The PDK used here is IHP SG13G2 with a modified .lib file: the timing, capacitance and power values were changed, while the .lef, .gds and wire RC files are unchanged. All results below are for the modified .lib, and differ from what the original PDK gives.

==> src/rtl/axi_rng_master_if.sv <==
// axi_rng_master_if: single-beat AXI4 AR/R/AW/W/B channels between the RNG master and the RNG register slave
interface axi_rng_master_if;
  logic [15:0] ARID;
  logic [31:0] ARADDR;
  logic [3:0]  ARLEN;
  logic [2:0]  ARSIZE;
  logic [1:0]  ARBURST;
  logic        ARVALID;
  logic        ARREADY;
  logic [15:0] RID;
  logic [31:0] RDATA;
  logic [1:0]  RRESP;
  logic        RLAST;
  logic        RVALID;
  logic        RREADY;
  logic [15:0] AWID;
  logic [31:0] AWADDR;
  logic [3:0]  AWLEN;
  logic [2:0]  AWSIZE;
  logic [1:0]  AWBURST;
  logic        AWVALID;
  logic        AWREADY;
  logic [31:0] WDATA;
  logic [7:0]  WSTRB;
  logic        WVALID;
  logic        WREADY;
  logic [15:0] BID;
  logic [1:0]  BRESP;
  logic        BVALID;
  logic        BREADY;
  modport master (
    output ARID, ARADDR, ARLEN, ARSIZE, ARBURST, ARVALID, RREADY,
    output AWID, AWADDR, AWLEN, AWSIZE, AWBURST, AWVALID, WDATA, WSTRB, WVALID, BREADY,
    input  ARREADY, RID, RDATA, RRESP, RLAST, RVALID, AWREADY, WREADY, BID, BRESP, BVALID
  );
  modport slave (
    input  ARID, ARADDR, ARLEN, ARSIZE, ARBURST, ARVALID, RREADY,
    input  AWID, AWADDR, AWLEN, AWSIZE, AWBURST, AWVALID, WDATA, WSTRB, WVALID, BREADY,
    output ARREADY, RID, RDATA, RRESP, RLAST, RVALID, AWREADY, WREADY, BID, BRESP, BVALID
  );
endinterface

==> src/rtl/axi_rng_master.sv <==
// axi_rng_master: single-outstanding AXI initiator turning cmd/rsp requests into single-beat reads and writes
module axi_rng_master #(
  parameter int TIMEOUT_CYCLES = 256
) (
  input  logic        ACLK,
  input  logic        ARESET,
  input  logic        cmd_valid,
  output logic        cmd_ready,
  input  logic        cmd_write,
  input  logic [15:0] cmd_id,
  input  logic [31:0] cmd_addr,
  input  logic [31:0] cmd_wdata,
  input  logic [3:0]  cmd_wstrb,
  output logic        rsp_valid,
  input  logic        rsp_ready,
  output logic        rsp_write,
  output logic [15:0] rsp_id,
  output logic [31:0] rsp_data,
  output logic [1:0]  rsp_resp,
  output logic        timeout_err,
  output logic [15:0] txn_count,
  axi_rng_master_if.master m
);
  typedef enum logic [2:0] {IDLE, RADDR, RDATA, WADDR, WRESP, RSP} state_t;
  localparam int CW = $clog2(TIMEOUT_CYCLES + 2);
  state_t state, state_n;
  logic [CW-1:0] wait_cnt;
  logic [15:0] id_q;
  logic [31:0] addr_q, wdata_q;
  logic [3:0] wstrb_q;
  logic write_q, aw_done, w_done;
  logic cmd_hs, aw_hs, w_hs, waiting;
  assign cmd_ready = state == IDLE;
  assign cmd_hs = cmd_valid & cmd_ready;
  assign aw_hs = m.AWVALID & m.AWREADY;
  assign w_hs = m.WVALID & m.WREADY;
  assign waiting = state inside {RADDR, RDATA, WADDR, WRESP};
  assign m.ARVALID = state == RADDR;
  assign m.RREADY = state == RDATA;
  assign m.AWVALID = (state == WADDR) & !aw_done;
  assign m.WVALID = (state == WADDR) & !w_done;
  assign m.BREADY = state == WRESP;
  assign m.ARID = id_q;
  assign m.ARADDR = addr_q;
  assign m.ARLEN = 4'd0;
  assign m.ARSIZE = 3'b010;
  assign m.ARBURST = 2'b01;
  assign m.AWID = id_q;
  assign m.AWADDR = addr_q;
  assign m.AWLEN = 4'd0;
  assign m.AWSIZE = 3'b010;
  assign m.AWBURST = 2'b01;
  assign m.WDATA = wdata_q;
  assign m.WSTRB = {4'b0, wstrb_q};
  assign rsp_valid = state == RSP;
  assign rsp_write = write_q;
  always_comb begin
    state_n = state;
    case (state)
      IDLE:    if (cmd_hs) state_n = cmd_write ? WADDR : RADDR;
      RADDR:   if (m.ARREADY) state_n = RDATA;
      RDATA:   if (m.RVALID) state_n = RSP;
      WADDR:   if ((aw_done | aw_hs) & (w_done | w_hs)) state_n = WRESP;
      WRESP:   if (m.BVALID) state_n = RSP;
      RSP:     if (rsp_ready) state_n = IDLE;
      default: state_n = IDLE;
    endcase
  end
  always_ff @(posedge ACLK or posedge ARESET)
    if (ARESET) state <= IDLE;
    else state <= state_n;
  always_ff @(posedge ACLK or posedge ARESET) begin
    if (ARESET) begin
      write_q <= 1'b0;
      id_q <= '0;
      addr_q <= '0;
      wdata_q <= '0;
      wstrb_q <= '0;
      aw_done <= 1'b0;
      w_done <= 1'b0;
      wait_cnt <= '0;
      timeout_err <= 1'b0;
      rsp_id <= '0;
      rsp_data <= '0;
      rsp_resp <= '0;
      txn_count <= '0;
    end else begin
      if (cmd_hs) begin
        write_q <= cmd_write;
        id_q <= cmd_id;
        addr_q <= cmd_addr;
        wdata_q <= cmd_wdata;
        wstrb_q <= cmd_wstrb;
        aw_done <= 1'b0;
        w_done <= 1'b0;
        wait_cnt <= '0;
      end
      if (aw_hs) aw_done <= 1'b1;
      if (w_hs) w_done <= 1'b1;
      // counter saturates at the limit; the flag sets on the step that reaches it
      if (waiting && wait_cnt < CW'(TIMEOUT_CYCLES)) wait_cnt <= wait_cnt + 1'b1;
      if (waiting && TIMEOUT_CYCLES != 0 && wait_cnt == CW'(TIMEOUT_CYCLES - 1)) timeout_err <= 1'b1;
      if (m.RREADY && m.RVALID) begin
        rsp_id <= m.RID;
        rsp_data <= m.RDATA;
        rsp_resp <= (m.RID != id_q || !m.RLAST) ? 2'b10 : m.RRESP;
      end
      if (m.BREADY && m.BVALID) begin
        rsp_id <= m.BID;
        rsp_data <= '0;
        rsp_resp <= (m.BID != id_q) ? 2'b10 : m.BRESP;
      end
      if (rsp_valid && rsp_ready) txn_count <= txn_count + 1'b1;
    end
  end
endmodule

==> src/flat_wrapper.sv <==
// flat-port wrapper written by rule: the top's interface ports become plain ports
module axi_rng_master_flat 
#(
  parameter int TIMEOUT_CYCLES = 256
)
  (ACLK, ARESET, cmd_valid, cmd_ready, cmd_write, cmd_id, cmd_addr, cmd_wdata, cmd_wstrb, rsp_valid, rsp_ready, rsp_write, rsp_id, rsp_data, rsp_resp, timeout_err, txn_count, m_ARID, m_ARADDR, m_ARLEN, m_ARSIZE, m_ARBURST, m_ARVALID, m_RREADY, m_AWID, m_AWADDR, m_AWLEN, m_AWSIZE, m_AWBURST, m_AWVALID, m_WDATA, m_WSTRB, m_WVALID, m_BREADY, m_ARREADY, m_RID, m_RDATA, m_RRESP, m_RLAST, m_RVALID, m_AWREADY, m_WREADY, m_BID, m_BRESP, m_BVALID);
  axi_rng_master_if m_i ();
  input  logic ACLK;
  input  logic ARESET;
  input  logic cmd_valid;
  output logic cmd_ready;
  input  logic cmd_write;
  input  logic [15:0] cmd_id;
  input  logic [31:0] cmd_addr;
  input  logic [31:0] cmd_wdata;
  input  logic [3:0] cmd_wstrb;
  output logic rsp_valid;
  input  logic rsp_ready;
  output logic rsp_write;
  output logic [15:0] rsp_id;
  output logic [31:0] rsp_data;
  output logic [1:0] rsp_resp;
  output logic timeout_err;
  output logic [15:0] txn_count;
  output wire logic [$bits(m_i.ARID)-1:0] m_ARID;
  output wire logic [$bits(m_i.ARADDR)-1:0] m_ARADDR;
  output wire logic [$bits(m_i.ARLEN)-1:0] m_ARLEN;
  output wire logic [$bits(m_i.ARSIZE)-1:0] m_ARSIZE;
  output wire logic [$bits(m_i.ARBURST)-1:0] m_ARBURST;
  output wire logic [$bits(m_i.ARVALID)-1:0] m_ARVALID;
  output wire logic [$bits(m_i.RREADY)-1:0] m_RREADY;
  output wire logic [$bits(m_i.AWID)-1:0] m_AWID;
  output wire logic [$bits(m_i.AWADDR)-1:0] m_AWADDR;
  output wire logic [$bits(m_i.AWLEN)-1:0] m_AWLEN;
  output wire logic [$bits(m_i.AWSIZE)-1:0] m_AWSIZE;
  output wire logic [$bits(m_i.AWBURST)-1:0] m_AWBURST;
  output wire logic [$bits(m_i.AWVALID)-1:0] m_AWVALID;
  output wire logic [$bits(m_i.WDATA)-1:0] m_WDATA;
  output wire logic [$bits(m_i.WSTRB)-1:0] m_WSTRB;
  output wire logic [$bits(m_i.WVALID)-1:0] m_WVALID;
  output wire logic [$bits(m_i.BREADY)-1:0] m_BREADY;
  input wire logic [$bits(m_i.ARREADY)-1:0] m_ARREADY;
  input wire logic [$bits(m_i.RID)-1:0] m_RID;
  input wire logic [$bits(m_i.RDATA)-1:0] m_RDATA;
  input wire logic [$bits(m_i.RRESP)-1:0] m_RRESP;
  input wire logic [$bits(m_i.RLAST)-1:0] m_RLAST;
  input wire logic [$bits(m_i.RVALID)-1:0] m_RVALID;
  input wire logic [$bits(m_i.AWREADY)-1:0] m_AWREADY;
  input wire logic [$bits(m_i.WREADY)-1:0] m_WREADY;
  input wire logic [$bits(m_i.BID)-1:0] m_BID;
  input wire logic [$bits(m_i.BRESP)-1:0] m_BRESP;
  input wire logic [$bits(m_i.BVALID)-1:0] m_BVALID;
  assign m_ARID = m_i.ARID;
  assign m_ARADDR = m_i.ARADDR;
  assign m_ARLEN = m_i.ARLEN;
  assign m_ARSIZE = m_i.ARSIZE;
  assign m_ARBURST = m_i.ARBURST;
  assign m_ARVALID = m_i.ARVALID;
  assign m_RREADY = m_i.RREADY;
  assign m_AWID = m_i.AWID;
  assign m_AWADDR = m_i.AWADDR;
  assign m_AWLEN = m_i.AWLEN;
  assign m_AWSIZE = m_i.AWSIZE;
  assign m_AWBURST = m_i.AWBURST;
  assign m_AWVALID = m_i.AWVALID;
  assign m_WDATA = m_i.WDATA;
  assign m_WSTRB = m_i.WSTRB;
  assign m_WVALID = m_i.WVALID;
  assign m_BREADY = m_i.BREADY;
  assign m_i.ARREADY = m_ARREADY;
  assign m_i.RID = m_RID;
  assign m_i.RDATA = m_RDATA;
  assign m_i.RRESP = m_RRESP;
  assign m_i.RLAST = m_RLAST;
  assign m_i.RVALID = m_RVALID;
  assign m_i.AWREADY = m_AWREADY;
  assign m_i.WREADY = m_WREADY;
  assign m_i.BID = m_BID;
  assign m_i.BRESP = m_BRESP;
  assign m_i.BVALID = m_BVALID;
  axi_rng_master #(.TIMEOUT_CYCLES(TIMEOUT_CYCLES)) u_core (.ACLK(ACLK), .ARESET(ARESET), .cmd_valid(cmd_valid), .cmd_ready(cmd_ready), .cmd_write(cmd_write), .cmd_id(cmd_id), .cmd_addr(cmd_addr), .cmd_wdata(cmd_wdata), .cmd_wstrb(cmd_wstrb), .rsp_valid(rsp_valid), .rsp_ready(rsp_ready), .rsp_write(rsp_write), .rsp_id(rsp_id), .rsp_data(rsp_data), .rsp_resp(rsp_resp), .timeout_err(timeout_err), .txn_count(txn_count), .m(m_i));
endmodule
==> config.mk <==
export PLATFORM = ihp-sg13g2
export DESIGN_NAME = axi_rng_master_flat
export DESIGN_NICKNAME = d
export VERILOG_FILES = /design/src/rtl/axi_rng_master_if.sv /design/src/rtl/axi_rng_master.sv /design/src/flat_wrapper.sv
export SDC_FILE = /design/constraint.sdc
export NUM_CORES = 1
export LEC_CHECK = 0
export BUFFER_PORTS_ARGS = -buffer_cell sg13g2_buf_2
export CAP_MARGIN = 20
export CORE_UTILIZATION = 30
export DETAILED_ROUTE_END_ITERATION = 8
export GPL_TIMING_DRIVEN = 0
export LIB_FILES = /design/modified/sg13g2_stdcell_typ_1p20V_25C.lib
export PLACE_DENSITY_LB_ADDON = 0.1
export SETUP_SLACK_MARGIN = 0.2
export SKIP_CTS_REPAIR_TIMING = 1
export SYNTH_ARGS = -nofsm -noshare
export SYNTH_HDL_FRONTEND = slang
export SYNTH_SLANG_ARGS = --single-unit
==> constraint.sdc <==
create_clock -name ACLK -period 7.4 [get_ports ACLK]
set_input_delay 0.37 -clock ACLK [delete_from_list [all_inputs] [get_ports ACLK]]
set_output_delay 0.37 -clock ACLK [all_outputs]
set_load 0.01 [all_outputs]
==> ihp-sg13g2_excerpts/config.mk <==
# From ihp-sg13g2/config.mk (excerpt)
# A value set with ?= is a default, which the design's own settings replace.
export DONT_USE_CELLS += \
sg13g2_lgcp_1 \
sg13g2_sighold \
sg13g2_slgcp_1 \
sg13g2_dfrbp_2
export MIN_ROUTING_LAYER    ?= Metal2
export MAX_ROUTING_LAYER    ?= Metal5
==> ihp-sg13g2_excerpts/tech.lef <==
# From ihp-sg13g2/lef/sg13g2_tech.lef (excerpt)
LAYER Metal1
  TYPE ROUTING ;
  DIRECTION HORIZONTAL ;
  PITCH 0.42 ;
  WIDTH 0.16 ;
END Metal1
LAYER Metal2
  TYPE ROUTING ;
  DIRECTION VERTICAL ;
  PITCH 0.48 ;
  WIDTH 0.20 ;
END Metal2
LAYER Metal3
  TYPE ROUTING ;
  DIRECTION HORIZONTAL ;
  PITCH 0.42 ;
  WIDTH 0.20 ;
END Metal3
LAYER Metal4
  TYPE ROUTING ;
  DIRECTION VERTICAL ;
  PITCH 0.48 ;
  WIDTH 0.20 ;
END Metal4
LAYER Metal5
  TYPE ROUTING ;
  DIRECTION HORIZONTAL ;
  PITCH 0.42 ;
  WIDTH 0.20 ;
END Metal5
# From ihp-sg13g2/lef/sg13g2_stdcell.lef (excerpt)
SITE CoreSite
  CLASS CORE ;
  SIZE 0.48 BY 3.78 ;
END CoreSite
==> ihp-sg13g2_excerpts/setRC.tcl <==
# From ihp-sg13g2/setRC.tcl (excerpt)
# Resistance in kohm and capacitance in pF, per um of wire. Final timing uses extracted values instead.
set_layer_rc -layer Metal2 -resistance 2.53519E-03 -capacitance 1.69121E-04
set_layer_rc -layer Metal3 -resistance 1.54329E-03 -capacitance 1.82832E-04
set_layer_rc -layer Metal4 -resistance 6.31424E-04 -capacitance 1.66454E-04
set_layer_rc -layer Metal5 -resistance 6.84051E-04 -capacitance 8.57431E-05
set_wire_rc -signal -resistance 2.07259E-03 -capacitance 1.73072E-04
set_wire_rc -clock -resistance 2.48603E-03 -capacitance 1.44812E-04
==> ihp-sg13g2_excerpts/modified/cells.lib <==
/* Modified .lib (not the original IHP SG13G2 values) */
/* An excerpt, not the whole library; the values are the modified ones that the flow read. Cells:
   for some kinds of gate, the type with the most instances after synthesis (run 1). It also covers
   part of the worst setup path after layout (run 1). Delay tables are given for some arcs of that
   path, cut to the rows and columns near its slews and loads. Where several tables fit an arc's
   edges, the slowest sets its delay; tables that set no delay on this path are left out. Further
   tables are examples, with their first few index points only. Everything else is left out. */
/* /design/modified/sg13g2_stdcell_typ_1p20V_25C.lib (modified) */
library (sg13g2_stdcell_typ_1p20V_25C) {
  delay_model : table_lookup;
  capacitive_load_unit (1,pf);
  leakage_power_unit : "1pW";
  time_unit : "1ns";
  voltage_unit : "1V";
  nom_voltage : 1.2;
  power_lut_template (POWER_7x7ds1) {
    variable_1 : input_transition_time;
    variable_2 : total_output_net_capacitance;
  }
  lu_table_template (TIMING_DELAY_7x7ds1) {
    variable_1 : input_net_transition;
    variable_2 : total_output_net_capacitance;
  }
  power_lut_template (passive_POWER_7x1ds1) {
    variable_1 : input_transition_time;
  }
  cell (sg13g2_a22oi_1) {
    area : 10.8486;
    cell_leakage_power : 319.389;
    pin (Y) {
      direction : "output";
      function : "!((A1*A2)+(B1*B2))";
      timing () {
        related_pin : "B1";
        timing_sense : negative_unate;
        timing_type : combinational;
        when : "(A1 * !A2)";
        cell_fall (TIMING_DELAY_7x7ds1) {
          index_1 ("0.174, 0.3294, 0.6408");
          index_2 ("0.001, 0.0234, 0.039");
          values ( \
            "0.111434, 0.277871, 0.371272", \
            "0.140695, 0.349285, 0.454194", \
            "0.178273, 0.460463, 0.589544" \
          );
        }
      }
    }
    pin (A1) {
      direction : "input";
      capacitance : 0.00270014;
    }
    pin (A2) {
      direction : "input";
      capacitance : 0.00269325;
    }
    pin (B1) {
      direction : "input";
      capacitance : 0.00264295;
    }
    pin (B2) {
      direction : "input";
      capacitance : 0.00262339;
    }
  }
  cell (sg13g2_and2_1) {
    area : 9.072;
    cell_leakage_power : 191.278;
    pin (X) {
      direction : "output";
      function : "(A*B)";
      timing () {
        related_pin : "A";
        timing_sense : positive_unate;
        timing_type : combinational;
        cell_rise (TIMING_DELAY_7x7ds1) {
          index_1 ("0.174, 0.3294, 0.6408");
          index_2 ("0.001, 0.0234, 0.039");
          values ( \
            "0.133964, 0.213018, 0.262134", \
            "0.167402, 0.249723, 0.298564", \
            "0.211988, 0.302443, 0.351165" \
          );
        }
      }
    }
    pin (A) {
      direction : "input";
      capacitance : 0.00195777;
    }
    pin (B) {
      direction : "input";
      capacitance : 0.00195281;
    }
  }
  cell (sg13g2_buf_1) {
    area : 7.2576;
    cell_leakage_power : 237.182;
    pin (X) {
      direction : "output";
      function : "A";
      timing () {
        related_pin : "A";
        timing_sense : positive_unate;
        timing_type : combinational;
        cell_rise (TIMING_DELAY_7x7ds1) {
          index_1 ("0.0186, 0.0966, 0.174, 0.3294");
          index_2 ("0.001, 0.0234, 0.039, 0.0648, 0.108");
          values ( \
            "0.100893, 0.234089, 0.322549, 0.468563, 0.712467", \
            "0.168438, 0.302933, 0.391536, 0.537321, 0.781599", \
            "0.21069, 0.346681, 0.435116, 0.581146, 0.825098", \
            "0.269803, 0.411489, 0.499758, 0.645128, 0.888793" \
          );
        }
      }
      internal_power () {
        related_pin : "A";
        rise_power (POWER_7x7ds1) {
          index_1 ("0.0186, 0.0966");
          index_2 ("0.001, 0.0234");
          values ( \
            "0.0078859, 0.0084517", \
            "0.00751141, 0.00797517" \
          );
        }
      }
    }
    pin (A) {
      direction : "input";
      capacitance : 0.00174281;
    }
  }
  cell (sg13g2_dfrbpq_1) {
    area : 48.9888;
    cell_leakage_power : 1291.61;
    pin (Q) {
      direction : "output";
      function : "IQ";
      timing () {
        related_pin : "CLK";
        timing_sense : non_unate;
        timing_type : rising_edge;
        cell_rise (TIMING_DELAY_7x7ds1) {
          index_1 ("0.0186, 0.0966");
          index_2 ("0.001, 0.0234");
          values ( \
            "0.211021, 0.299101", \
            "0.261742, 0.350598" \
          );
        }
      }
    }
    pin (CLK) {
      direction : "input";
      capacitance : 0.00296356;
      internal_power () {
        rise_power (passive_POWER_7x1ds1) {
          index_1 ("0.0186, 0.0966, 0.174");
          values ( \
            "0.0082851, 0.00799537, 0.00801517" \
          );
        }
      }
    }
    pin (D) {
      direction : "input";
      capacitance : 0.00151899;
    }
    pin (RESET_B) {
      direction : "input";
      capacitance : 0.00544273;
    }
    ff (IQ,IQN) {
      clear : "RESET_B'";
      clocked_on : "CLK";
      next_state : "D";
    }
  }
  cell (sg13g2_dlygate4sd3_1) {
    area : 16.3296;
    pin (X) {
      direction : "output";
      function : "A";
      timing () {
        related_pin : "A";
        timing_sense : positive_unate;
        timing_type : combinational;
        cell_fall (TIMING_DELAY_7x7ds1) {
          index_1 ("0.0966, 0.174");
          index_2 ("0.001, 0.0234, 0.039");
          values ( \
            "0.816212, 0.974751, 1.05383", \
            "0.889583, 1.04825, 1.12851" \
          );
        }
      }
    }
    pin (A) {
      direction : "input";
      capacitance : 0.00115635;
    }
  }
  cell (sg13g2_inv_1) {
    area : 5.4432;
    cell_leakage_power : 126.006;
    pin (Y) {
      direction : "output";
      function : "!(A)";
      timing () {
        related_pin : "A";
        timing_sense : negative_unate;
        timing_type : combinational;
        cell_rise (TIMING_DELAY_7x7ds1) {
          index_1 ("0.0186, 0.0966");
          index_2 ("0.001, 0.0234, 0.039");
          values ( \
            "0.0302301, 0.124798, 0.188361", \
            "0.0585551, 0.187247, 0.253343" \
          );
        }
      }
    }
    pin (A) {
      direction : "input";
      capacitance : 0.00220794;
    }
  }
  cell (sg13g2_mux2_1) {
    area : 18.144;
    cell_leakage_power : 295.607;
    pin (X) {
      direction : "output";
      function : "(!S*A0)+(S*A1)";
      timing () {
        related_pin : "A0";
        timing_sense : positive_unate;
        timing_type : combinational;
        cell_rise (TIMING_DELAY_7x7ds1) {
          index_1 ("0.0186, 0.0966, 0.174");
          index_2 ("0.001, 0.0234");
          values ( \
            "0.126753, 0.240055", \
            "0.18373, 0.297566", \
            "0.222503, 0.337772" \
          );
        }
      }
      internal_power () {
        related_pin : "S";
        rise_power (POWER_7x7ds1) {
          index_1 ("0.0186, 0.0966, 0.174");
          index_2 ("0.001, 0.0234");
          values ( \
            "0.00726142, 0.0075659", \
            "0.00718834, 0.00747738", \
            "0.00716338, 0.00739578" \
          );
        }
      }
    }
    pin (A0) {
      direction : "input";
      capacitance : 0.00289177;
    }
    pin (A1) {
      direction : "input";
      capacitance : 0.00299999;
    }
    pin (S) {
      direction : "input";
      capacitance : 0.00525232;
    }
  }
  cell (sg13g2_nand2_1) {
    area : 7.2576;
    cell_leakage_power : 99.9321;
    pin (Y) {
      direction : "output";
      function : "!(A*B)";
      timing () {
        related_pin : "A";
        timing_sense : negative_unate;
        timing_type : combinational;
        cell_rise (TIMING_DELAY_7x7ds1) {
          index_1 ("0.0186, 0.0966");
          index_2 ("0.001, 0.0234, 0.039");
          values ( \
            "0.0418011, 0.159823, 0.239377", \
            "0.0804183, 0.238304, 0.320695" \
          );
        }
      }
    }
    pin (A) {
      direction : "input";
      capacitance : 0.0031168;
    }
    pin (B) {
      direction : "input";
      capacitance : 0.00321637;
    }
  }
  cell (sg13g2_nor2_1) {
    area : 7.2576;
    cell_leakage_power : 132.678;
    pin (Y) {
      direction : "output";
      function : "!(A+B)";
      timing () {
        related_pin : "A";
        timing_sense : negative_unate;
        timing_type : combinational;
        cell_rise (TIMING_DELAY_7x7ds1) {
          index_1 ("0.0186, 0.0966, 0.174");
          index_2 ("0.001, 0.0234, 0.039");
          values ( \
            "0.0520154, 0.214417, 0.325743", \
            "0.0813571, 0.25301, 0.36471", \
            "0.0973003, 0.286683, 0.399808" \
          );
        }
      }
    }
    pin (A) {
      direction : "input";
      capacitance : 0.00237173;
    }
    pin (B) {
      direction : "input";
      capacitance : 0.00227687;
    }
  }
  cell (sg13g2_o21ai_1) {
    area : 9.072;
    cell_leakage_power : 157.034;
    pin (Y) {
      direction : "output";
      function : "!((A1+A2)*B1)";
      timing () {
        related_pin : "A1";
        timing_sense : negative_unate;
        timing_type : combinational;
        cell_rise (TIMING_DELAY_7x7ds1) {
          index_1 ("0.0186, 0.0966, 0.174");
          index_2 ("0.001, 0.0234, 0.039");
          values ( \
            "0.104941, 0.351094, 0.519645", \
            "0.149697, 0.40197, 0.570965", \
            "0.178798, 0.445511, 0.615124" \
          );
        }
      }
    }
    pin (A1) {
      direction : "input";
      capacitance : 0.0034727;
    }
    pin (A2) {
      direction : "input";
      capacitance : 0.00344082;
    }
    pin (B1) {
      direction : "input";
      capacitance : 0.00330592;
    }
  }
  cell (sg13g2_or4_1) {
    area : 14.5152;
    cell_leakage_power : 268.075;
    pin (X) {
      direction : "output";
      function : "(A+B+C+D)";
      timing () {
        related_pin : "A";
        timing_sense : positive_unate;
        timing_type : combinational;
        cell_rise (TIMING_DELAY_7x7ds1) {
          index_1 ("0.0186, 0.0966, 0.174");
          index_2 ("0.001, 0.0234");
          values ( \
            "0.087815, 0.178348", \
            "0.143819, 0.234153", \
            "0.182519, 0.274459" \
          );
        }
      }
    }
    pin (A) {
      direction : "input";
      capacitance : 0.00230319;
    }
    pin (B) {
      direction : "input";
      capacitance : 0.00222246;
    }
    pin (C) {
      direction : "input";
      capacitance : 0.00219331;
    }
    pin (D) {
      direction : "input";
      capacitance : 0.00212024;
    }
  }
  cell (sg13g2_tiehi) {
    area : 7.2576;
    cell_leakage_power : 141.681;
    pin (L_HI) {
      direction : "output";
      function : "1";
    }
  }
  cell (sg13g2_xor2_1) {
    area : 14.5152;
    cell_leakage_power : 280.922;
    pin (X) {
      direction : "output";
      function : "(A^B)";
      timing () {
        related_pin : "A";
        timing_sense : non_unate;
        timing_type : combinational;
        cell_rise (TIMING_DELAY_7x7ds1) {
          index_1 ("0.0186, 0.0966");
          index_2 ("0.001, 0.0234");
          values ( \
            "0.0927874, 0.301254", \
            "0.137997, 0.353552" \
          );
        }
      }
    }
    pin (A) {
      direction : "input";
      capacitance : 0.00545801;
    }
    pin (B) {
      direction : "input";
      capacitance : 0.00487883;
    }
  }
}
(results with the modified .lib)
== Yosys cells after proc, flatten, opt, wreduce, memory -nomap -nowiden ==
Index checks and enable logic that the tools add are counted.

* Register bits after elaboration: 166
* Bits of input ports: 163
* Output and inout port bits: 229
* Word-level logic and storage cells: 76

* Add/subtract/negate cells: 2
* $lt $le $gt $ge: 1
* Equal/unequal tests: 14
* Multiplexer cells: 21
* Bitwise operators: 8
* Reduce and logical (&&, ||, !) cells: 16

{| class="wikitable"
|+ Operators with widths
! operator !! number
|-
| $mux 32 || 2
|-
| $mux 16 || 2
|-
| $ne 16x16->1 || 2
|-
| $mux 3 || 6
|-
| $mux 9 || 2
|-
| $pmux 3 s6 || 1
|-
| $add 16x1->16 const B || 1
|-
| $mux 2 || 5
|-
| $ne 2x2->1 const B || 5
|-
| $add 9x1->9 const B || 1
|-
| $eq 9x8->1 const B || 1
|-
| $lt 9x9->1 const B || 1
|-
| $reduce_bool 2->1 || 4
|-
| $and 1x1->1 || 6
|-
| $eq 3x2->1 const B || 2
|-
| $eq 3x3->1 const B || 2
|-
| $reduce_and 6->1 || 1
|-
| $logic_and 1x1->1 || 5
|-
| $reduce_bool 4->1 || 1
|-
| $eq 3x1->1 const B || 1
|-
| $logic_not 1->1 || 3
|-
| $logic_not 3->1 || 1
|-
| $mux 1 || 3
|-
| $ne 2x1->1 const B || 1
|-
| other kinds (2) || 3
|}

== Longest topological paths before layout ==
Gate-level depths: netlist (run 1).

* Depth in word-level cells: 7
* Depth in mapped cells: 8
* Gate-level depth less buffers: 6

== Worst setup path before layout (run 1) ==
Ideal clock, no wire load.

* Path type: register -> register
* Start: register u_core.state[0]
* End: register u_core.txn_count[15]
* Library setup time: 0.181 ns
* Arrival time: 1.710 ns
* Required time: 7.219 ns
* Path slack: 5.508 ns
* Cell stages (with the launch flop): 7
* Buffers on the path: 1
* Path through: dfrbpq_1 -> buf_8 -> nand3b_1 -> or4_1 -> nor3_2 -> nand4_1 -> xnor2_1

* Word-level cells in the longest chain between the ends: 2

{| class="wikitable"
|+ Ends and longest elaborated chain
! element !! RTL line !! text
|-
| from (decl) || axi_rng_master.sv:26 || <nowiki>state_t state, state_n;</nowiki>
|-
| from (signal assigned) || axi_rng_master.sv:71 || <nowiki>else state <= state_n;</nowiki>
|-
| $eq 3x3->1 || axi_rng_master.sv:55 || <nowiki>assign rsp_valid = state == RSP;</nowiki>
|-
| $logic_and 1x1->1 || axi_rng_master.sv:113 || <nowiki>if (rsp_valid && rsp_ready) txn_count <= txn_count + 1'b1;</nowiki>
|-
| to (signal assigned) || axi_rng_master.sv:113 ||
|-
| to (decl) || axi_rng_master.sv:21 || <nowiki>output logic [15:0] txn_count,</nowiki>
|}

No other way between the ends.
A chain may end at the register's enable or synchronous reset.

== Worst setup path in the final report (run 1) ==
* Start: register u_core.state[2]
* End: register u_core.rsp_id[3]

* Word-level cells in the longest chain between the ends: 3

{| class="wikitable"
|+ Ends and longest elaborated chain
! element !! RTL line !! text
|-
| $eq 3x3->1 / $eq 3x2->1 (equally long branches) || axi_rng_master.sv:42, axi_rng_master.sv:39 ||
|-
| $logic_and 1x1->1 (on tied branches) || axi_rng_master.sv:108, axi_rng_master.sv:103 ||
|-
| $mux 16 / $reduce_bool 2->1 (equally long branches) || n/a ||
|-
| to (signal assigned) || axi_rng_master.sv:104 || <nowiki>rsp_id <= m.RID;</nowiki>
|-
| to (signal assigned) || axi_rng_master.sv:109 || <nowiki>rsp_id <= m.BID;</nowiki>
|-
| to (decl) || axi_rng_master.sv:17 || <nowiki>output logic [15:0] rsp_id,</nowiki>
|}

Parallel ways exist; a longest one is shown, timed or not.

== The excerpt's cells in the synthesized netlist (run 1) ==
{| class="wikitable"
|+ Instances and area
! cell !! number !! area (sq um)
|-
| dfrbpq_1 || 166 || 8132.1
|-
| mux2_1 || 86 || 1560.4
|-
| buf_1 || 82 || 595.1
|-
| a22oi_1 || 53 || 575.0
|-
| nand2_1 || 51 || 370.1
|-
| inv_1 || 45 || 244.9
|-
| xor2_1 || 37 || 537.1
|-
| o21ai_1 || 18 || 163.3
|-
| nor2_1 || 14 || 101.6
|-
| and2_1 || 13 || 117.9
|-
| or4_1 || 1 || 14.5
|-
| tiehi || 1 || 7.3
|-
| types not in the excerpt (20) || 85 || 994.3
|-
| all cells || 652 || 13413.7
|}

== Cell delays on the worst setup path of the routed design (run 1) ==
Loads are pin plus wire capacitance. Wire resistance can move a delay away from a plain table lookup.

* Path type: register -> register
* Clock arrival at the launching flip-flop: 0.7887 ns

{| class="wikitable"
|+ Arcs
! cell !! pins !! transitions !! input wire delay (ns) !! input slew (ns) !! output load (pF) !! arc delay (ns)
|-
| dfrbpq_1 || CLK to Q || rise to rise || 0.0000 || 0.0595 || 0.0154 || 0.2944
|-
| buf_8 || A to X || rise to rise || 0.0002 || 0.0956 || 0.0098 || 0.1962
|-
| buf_1 || A to X || rise to rise || 0.0001 || 0.0452 || 0.0364 || 0.3312
|-
| and2_1 || A to X || rise to rise || 0.0003 || 0.3122 || 0.0059 || 0.1817
|-
| and2_1 || B to X || rise to rise || 0.0000 || 0.0516 || 0.0027 || 0.1000
|-
| buf_1 || A to X || rise to rise || 0.0000 || 0.0335 || 0.0104 || 0.1698
|-
| buf_1 || A to X || rise to rise || 0.0002 || 0.1035 || 0.0425 || 0.4146
|-
| buf_2 || A to X || rise to rise || 0.0004 || 0.3617 || 0.0150 || 0.3687
|-
| buf_1 || A to X || rise to rise || 0.0000 || 0.1074 || 0.0432 || 0.4204
|-
| a22oi_1 || B1 to Y || rise to fall || 0.0015 || 0.3670 || 0.0024 || 0.1593
|-
| dlygate4sd3_1 || A to X || fall to fall || 0.0000 || 0.1233 || 0.0038 || 0.8615
|-
| nand2_1 || A to Y || fall to rise || 0.0000 || 0.0796 || 0.0038 || 0.0908
|}

* Arrival time: 4.3801 ns
* Required time: 7.9976 ns
* Path slack: 3.6175 ns

(results with the modified .lib)
==> results.yml, run 1 <==
status:
  status: "finished with violations"
  violations: "max-fanout violations"
timing:
  tightestPinTransition_ns: 0.529
  hold_ws_ns: 0.0769
  fmax_ghz: 0.264
  setup_viol: 0
  fin_skew_ns: 0.0132
  slew_viol_final: 0
  hold_violations: 0
  slew_headroom_pct: 78.9
  period_minus_slack_ns: 3.78
  drv_fanout: 1
  rsz0062_at_grt: "false"
  finalCritPeriodShare_pct: 51.1
clock_tree:
  root_buffer: "buf_8"
  clk_path_buf_depth: 3
  htreeDepth: 5
  clkSlewWorstSetupHoldPaths_ns: 0.06
  cts_num_sinks: 166
  clock_latency_ns: 0.79
  cts_tree: "built"
  cts_inserted_buffers: 49
detailed_routing:
  viasPerCell: 5.04
  ant_nets: 0
  totalWireLength_mm: 40.0
  drt_iter0_drc: 204
  drcViolationCount: 0
  dr.pass1.iters: 4
  wl_per_cell_microns: 30.7
  vias: 6568
logic_synthesis:
  synth.distinct_cells: 32
  post-synth-top-area-fraction_pct: 60.6
  synth_cells: 652
  yosysWarnings: 1
  synth_top_area_cell: "dfrbpq_1"
  syn_area_sq_um: 13400
  syn_area_per_cell_sq_um: 20.6
  synth-seq-cells: 166
  yosysSeqAreaShare_pct: 60.6
  synth.area.top_cells: "dfrbpq_1 61%, mux2_1 12%, buf_1 4.4%"
grt:
  antenna_found_initial: 0
  first_global_vias: 6911
  grt_pass1_wl_mm: 54.1
  grt.total_usage_pct: 8.06
  overflow: 0
  grt_max_degree: 17
pwr:
  cellLeakagePower_nw: 3770
  seqPwrFrac_pct: 36.3
  peakVddDrop_v: 0.00319
  p_clk_share_pct: 30.1
  power.internal_mw: 3.05
  sw_frac_of_total_pct: 24.9
  combPwrFrac_pct: 33.6
  switchingPower_mw: 1.01
  p_total_mw: 4.06
  power_density_nw_per_um2: 190
placement:
  dp_hpwl_mm: 31.0
  dpl-instance-area_sq_um: 17300
  gp_congestion: 0.613
  io_buffers: 369
worst_setup_path:
  worstSetupPathType: "flop to flop"
  worstPathRequired_ns: 8.00
  cp.arrival_ns: 4.38
  cp-end-kind: "flop"
  cp_max_fo: 8
  cp-start-kind: "flop"
floorplan:
  fp.dieH_microns: 246
  tap-cell-count: 0
  pin_count: 392
  start_util_pct: 30.6
  core_sq_um: 43900
  die_x_microns: 246
  die-area_sq_um: 60700
  fp-row-count: 55
layout:
  synthToLayoutAreaGrowth_pct: 59.6
  nets: 1463
  fin_area_sq_um: 21400
  final_cell_mix: "387 x buf_2, 166 x dfrbpq_1, 154 x dlygate4sd3_1"
  drive_above_1_share_pct: 34.4
  final_common_cell: "buf_2"
  antenna_cells: 0
flow_run:
  drv_cap: 0
hold_path:
  hp-class: "input port to flop"
-- cell families (layout without fill, tap and decap cells) --
logic type                Yosys count  in the layout  share of synthesized area (%)
DFF                               166            166                           60.6
buffers and inverters             150            782                           8.22
and+or+nand+nor                   118            118                           7.55
muxes                              87             87                           11.9
AOI/OAI and AO/OA                  78             78                           6.06
xor gates and xnor gates           51             51                           5.52
other                               2             22                          0.108
-- per-stage QoR --
step | utilization, % | worst slack (ns) | std cells | setup TNS (ns)
2_1_floorplan | - | 2.08 | 672 | 0
3_3_place_gp | 38.5 | -0.111 | 1041 | -8.60
3_5_place_dp | 39.4 | 3.71 | 1095 | 0
4_1_cts | 43.0 | 3.97 | 1150 | 0
5_1_grt | 48.8 | 3.30 | 1304 | 0
6_report | 48.8 | 3.62 | 1304 | 0
-- final timing paths --
path,cells after the start,end,start,slack (ns)
max,11,u_core.rsp_id[3],u_core.state[2],3.62
min,4,u_core.rsp_resp[0],m_RRESP[0],0.08
max reg2reg,11,u_core.rsp_id[3],u_core.state[2],3.62
min reg2reg,1,u_core.txn_count[6],u_core.txn_count[6],0.42
max in group asynchronous,7,u_core.rsp_data[28],ARESET,4.68
min in group asynchronous,3,u_core.wait_cnt[3],ARESET,0.29
-- worst max-delay path, cell delays in order (launching register included) --
cell and delay [ns]:
dfrbpq_1 0.29, buf_8 0.20, buf_1 0.33, and2_1 0.18, and2_1 0.10, buf_1 0.17
buf_1 0.41, buf_2 0.37, buf_1 0.42, a22oi_1 0.16, dlygate4sd3_1 0.86, nand2_1 0.09
-- synthesized netlist by cell type, drive strengths merged --
cell	instances
dfrbpq	166
buf	105
mux2	86
a22oi	53
nand2	51
inv	45
xor2	37
o21ai	18
nor2	14
xnor2	14
and2	13
nand3	9
nor4	7
nand4	6
nor3	5
a21oi	4
nor2b	4
a21o	3
and3	2
nand3b	2
and4	1
mux4	1
nand2b	1
or2	1
or3	1
or4	1
tiehi	1
tielo	1
-- power groups by stage --
stage                     Sequential (mW)  Clock (mW)  Combinational [mW]
final                                1.48        1.22                1.37
after global routing                 1.51        1.28                1.48
after CTS                            1.48        1.24                1.29
after detailed placement             1.48           0                1.29
after global placement               1.51           0                1.26
after floorplan                      1.54           0               0.550
-- area by class of cell --
cell class | instances | area [sq um]
multi-input combinational | 334 | 4170
buffer | 105 | 858
sequential | 166 | 8130
clock buffer | 55 | 1590
fill | 2537 | 22500
tie | 22 | 160
inverter | 45 | 245
timing repair buffer | 577 | 6250
-- state kept, by name, summed over array words and instances, names as in the netlist --
name and flops:
u_core.m.WDATA 32, u_core.wait_cnt 9, u_core.timeout_err 1, u_core.txn_count 16
u_core.m.ARID 16, u_core.rsp_id 16, u_core.aw_done 1, u_core.state 3
u_core.rsp_write 1, u_core.m.ARADDR 32, u_core.wstrb_q 4, u_core.rsp_data 32
u_core.rsp_resp 2, u_core.w_done 1
-- per-layer routing --
| layer | GRT usage [%] | up-vias | wire, microns |
|---|---|---|---|
| Metal5 | 0 | - | 0 |
| Metal4 | 0 | 0 | 134 |
| Metal3 | 14.7 | 33 | 19300 |
| Metal2 | 17.7 | 2996 | 20600 |
| Metal1 | - | 3539 | - |
(Power assumes the default switching activity.)
==> inputs of run 2 (changes only) <==
clock period = 3.5 ns   (was 7.4 ns; I/O delays follow)
(results with the modified .lib)
==> results.yml, run 2 (synthesis results as in run 1) <==
layout:
  antenna_cells: 0
  stdcell_count: 1313
  nets: 1472
  fin_util_pct: 49.1
  final_common_cell: "buf_2"
  fin_area_sq_um: 21600
  nFillCells: 2493
  drive_above_1_share_pct: 34.7
  synthToLayoutAreaGrowth_pct: 60.7
  final-seq-area_sq_um: 8130
  final_cell_mix: "393 x buf_2, 166 x dfrbpq_1, 162 x dlygate4sd3_1"
  multi_input_area_sq_um: 4170
timing:
  drv_fanout: 1
  setup_viol: 0
  tightestPinTransition_ns: 0.537
  fin_skew_ns: 0.00594
  slew_viol_final: 0
  setup_tns_ns: 0
  period_minus_slack_ns: 3.00
  hold_violations: 0
  fmax_ghz: 0.333
  slew_headroom_pct: 78.6
  rsz0062_at_grt: "false"
  finalCritPeriodShare_pct: 85.8
grt:
  antenna_found_initial: 0
  grt_max_degree: 17
  grt.total_usage_pct: 8.05
  overflow: 0
  grt_pass1_wl_mm: 54.1
  first_global_vias: 6881
detailed_routing:
  drcViolationCount: 0
  drt_iter0_drc: 219
  wl_per_cell_microns: 30.6
  viasPerCell: 5.13
  ant_nets: 0
  totalWireLength_mm: 40.1
  vias: 6733
  dr.pass1.iters: 4
floorplan:
  tap-cell-count: 0
  fp-row-count: 55
  fp.dieH_microns: 246
  die_x_microns: 246
  start_util_pct: 30.6
  core_sq_um: 43900
  pin_count: 392
  die-area_sq_um: 60700
pwr:
  power_density_nw_per_um2: 399
  seqPwrFrac_pct: 36.4
  combPwrFrac_pct: 33.6
  power.internal_mw: 6.45
  sw_frac_of_total_pct: 24.9
  cellLeakagePower_nw: 3770
  switchingPower_mw: 2.14
  peakVddDrop_v: 0.00503
  p_total_mw: 8.59
  p_clk_share_pct: 30.1
worst_setup_path:
  cp.arrival_ns: 3.64
  worstSetupPathType: "flop to flop"
  cp_max_fo: 8
  worstPathRequired_ns: 4.13
  cp-start-kind: "flop"
  cp-end-kind: "flop"
clock_tree:
  htreeDepth: 5
  clkSlewWorstSetupHoldPaths_ns: 0.06
  cts_num_sinks: 166
  cts_inserted_buffers: 49
  clk_path_buf_depth: 3
  cts_tree: "built"
  root_buffer: "buf_8"
  clock_latency_ns: 0.79
placement:
  gp_congestion: 0.594
  dp_hpwl_mm: 30.7
  dpl-instance-area_sq_um: 17300
  placed_cells: 1096
  io_buffers: 369
flow_run:
  drv_cap: 0
hold_path:
  hp-class: "input port to flop"
status:
  violations: "max-fanout violations"
  status: "finished with violations"
run 2: changes by cell type in the layout (fill, tap and decap cells not counted), sizes merged:
cell	before	now
buf	583	584
dlygate4sd3	154	162
run 2: power by group through the flow:
stage / clock, mW / sequential, mW / combinational, mW
floorplan: 0 / 3.23 / 1.16
global placement: 0 / 3.17 / 2.66
detailed placement: 0 / 3.15 / 2.73
CTS: 2.62 / 3.13 / 2.72
global route: 2.71 / 3.21 / 3.12
finish: 2.58 / 3.12 / 2.89
run 2: final timing paths:
kind	from	endpoint	slack [ns]	depth (start not counted)
setup reg to reg	u_core.state[1]	u_core.rsp_resp[0]	0.50	9
max in group asynchronous	ARESET	u_core.rsp_data[31]	1.62	6
hold reg to reg	u_core.txn_count[15]	u_core.txn_count[15]	0.41	1
hold / removal	m_RLAST	u_core.rsp_resp[1]	0.03	5
setup / recovery	u_core.state[1]	u_core.rsp_resp[0]	0.50	9
min in group asynchronous	ARESET	u_core.rsp_id[6]	0.45	4
run 2: worst max-delay path: stages, from the launching register on:
cell and delay (ns):
dfrbpq_1 0.27, buf_8 0.17, buf_1 0.35, nor2b_1 0.26, and2_1 0.13, buf_2 0.21
nand4_1 0.21, dlygate4sd3_1 0.93, o21ai_1 0.16, a21o_1 0.15
run 2: routing by layer:
layer	up-vias	GRT usage (%)	wire length (microns)
Metal4	0	0	138
Metal1	3559	-	-
Metal2	3139	17.3	20300
Metal5	-	0	0
Metal3	35	15.0	19700
run 2: per-stage QoR:
step	hold WS [ns]	setup slack [ns]
after floorplan	0.333	0.674
after global placement	0.393	-0.614
after detailed placement	0.396	0.100
after CTS	-0.365	0.0748
after global routing	-0.0138	0.203
final	0.0308	0.497
run 2: layout make-up:
type,count,area share [%]
Sequential cell,166,37.7
Clock buffer,55,7.38
Buffer,105,3.98
Multi-Input combinational cell,334,19.3
Tie cell,22,0.741
Timing Repair Buffer,586,29.7
Inverter,45,1.14
==> inputs of run 3 (changes only) <==
ABC_CLOCK_PERIOD_IN_PS = 3500   (was unset)
MAX_ROUTING_LAYER = Metal4   (was unset)
(results with the modified .lib)
==> results.yml, run 3 (synthesis results as in run 1) <==
floorplan:
  start_util_pct: 30.6
  tap-cell-count: 0
  pin_count: 392
  die-area_sq_um: 60700
  fp.dieH_microns: 246
  core_sq_um: 43900
  die_x_microns: 246
  fp-row-count: 55
clock_tree:
  clk_path_buf_depth: 3
  cts_inserted_buffers: 49
  cts_tree: "built"
  clock_latency_ns: 0.79
  clkSlewWorstSetupHoldPaths_ns: 0.06
  htreeDepth: 5
  root_buffer: "buf_8"
  cts_num_sinks: 166
layout:
  final_common_cell: "buf_2"
  fin_area_sq_um: 21600
  final-seq-area_sq_um: 8130
  nets: 1472
  antenna_cells: 0
  nFillCells: 2493
  synthToLayoutAreaGrowth_pct: 60.7
  multi_input_area_sq_um: 4170
  drive_above_1_share_pct: 34.7
  final_cell_mix: "393 x buf_2, 166 x dfrbpq_1, 162 x dlygate4sd3_1"
pwr:
  cellLeakagePower_nw: 3770
  power_density_nw_per_um2: 399
  p_clk_share_pct: 30.1
  p_total_mw: 8.59
  combPwrFrac_pct: 33.6
  power.internal_mw: 6.45
  peakVddDrop_v: 0.00509
  switchingPower_mw: 2.14
  seqPwrFrac_pct: 36.3
  sw_frac_of_total_pct: 24.9
detailed_routing:
  dr_wl_metal3_mm: 19.8
  wl_metal4_microns: 133
  metal2_length_mm: 20.3
  dr.pass1.iters: 6
  wl_per_cell_microns: 30.6
  drcViolationCount: 0
  viasPerCell: 5.14
  totalWireLength_mm: 40.2
  vias: 6753
  ant_nets: 0
  drt_iter0_drc: 183
grt:
  grt.total_usage_pct: 11.2
  grt_max_degree: 17
  overflow: 0
  antenna_found_initial: 0
  first_global_vias: 6924
  grt_pass1_wl_mm: 54.2
timing:
  setup_tns_ns: 0
  finalCritPeriodShare_pct: 86.3
  fmax_ghz: 0.331
  drv_fanout: 1
  rsz0062_at_grt: "false"
  tightestPinTransition_ns: 0.540
  slew_headroom_pct: 78.5
  period_minus_slack_ns: 3.02
  slew_viol_final: 0
  fin_skew_ns: 0.00638
  hold_violations: 0
  setup_viol: 0
worst_setup_path:
  cp.arrival_ns: 3.62
  regToRegStartpoint: "u_core.state[2]"
  cp_common_cell: "buf_1"
  cp_max_fo: 8
  reg2reg_slack_ns: 0.48
  worstSetupPathType: "flop to flop"
  reg2reg_depth: 10
  worst_r2r_endpoint: "u_core.rsp_id[3]"
  slowest_stage: "buf_1"
  cp-end-kind: "flop"
  cp-start-kind: "flop"
  worstPathRequired_ns: 4.10
  critPathMaxStageDelay_ns: 0.44
  worstPathCellList: "buf_8, buf_1, and2_1, and2_1, buf_1, buf_1, buf_2, buf_1, a22oi_1, nand2_1"
status:
  status: "finished with violations"
  violations: "max-fanout violations"
placement:
  io_buffers: 369
  dpl-instance-area_sq_um: 17300
  dp_hpwl_mm: 30.7
  gp_congestion: 0.746
flow_run:
  drv_cap: 0
hold_path:
  hold_end: "u_core.rsp_resp[1]"
  hold_start: "m_RLAST"
  hold_depth: 5
  hp-class: "input port to flop"
==> run 3: layout make-up <==
cell class | count | share of cell area [%]
clock buffer | 55 | 7.38
tie | 22 | 0.741
multi-input combinational | 334 | 19.3
inverter | 45 | 1.14
buffer | 105 | 3.98
sequential | 166 | 37.7
timing repair buffer | 586 | 29.7
==> run 3: critical path: cells and delay by family (launching register included) <==
kind	cells	cell delay (ns)
AOI/OAI and AO/OA	1	0.19
buffers and inverters	6	1.93
DFF	1	0.30
and+or+nand+nor	3	0.41
==> run 3: layer usage <==
layer	share of wire (%)	track usage (%)
Metal4	0.33	0
Metal2	50	17.4
Metal3	49	15.0
Metal5	0	-
==> run 3: worst max path at each step <==
stage	from	to	slack, ns	cells after the start
CTS	u_core.state[0]	u_core.rsp_data[1]	0.07	11
floorplan	ARESET	u_core.aw_done	0.67	1
detailed placement	u_core.state[0]	u_core.rsp_data[8]	0.10	11
finish	u_core.state[2]	u_core.rsp_id[3]	0.48	10
global route	u_core.state[0]	u_core.m.ARID[4]	0.20	8
global placement	ARESET	u_core.txn_count[8]	-0.61	2
==> run 3: per-stage QoR <==
stage	setup WS (ns)	utilization (%)	cells	hold WS [ns]
floorplan	0.674	-	672	0.333
global placement	-0.614	38.5	1041	0.393
detailed placement	0.100	39.4	1096	0.396
CTS	0.0748	43.0	1151	-0.365
global route	0.203	49.1	1313	-0.0139
finish	0.481	49.1	1313	0.0437
==> run 3: power by group through the flow <==
| stage | sequential [mW] | clock [mW] | combinational, mW |
|---|---|---|---|
| 6_report | 3.12 | 2.59 | 2.88 |
| 5_1_grt | 3.21 | 2.71 | 3.12 |
| 4_1_cts | 3.13 | 2.62 | 2.72 |
| 3_5_place_dp | 3.15 | 0 | 2.73 |
| 3_3_place_gp | 3.17 | 0 | 2.66 |
| 2_1_floorplan | 3.23 | 0 | 1.16 |
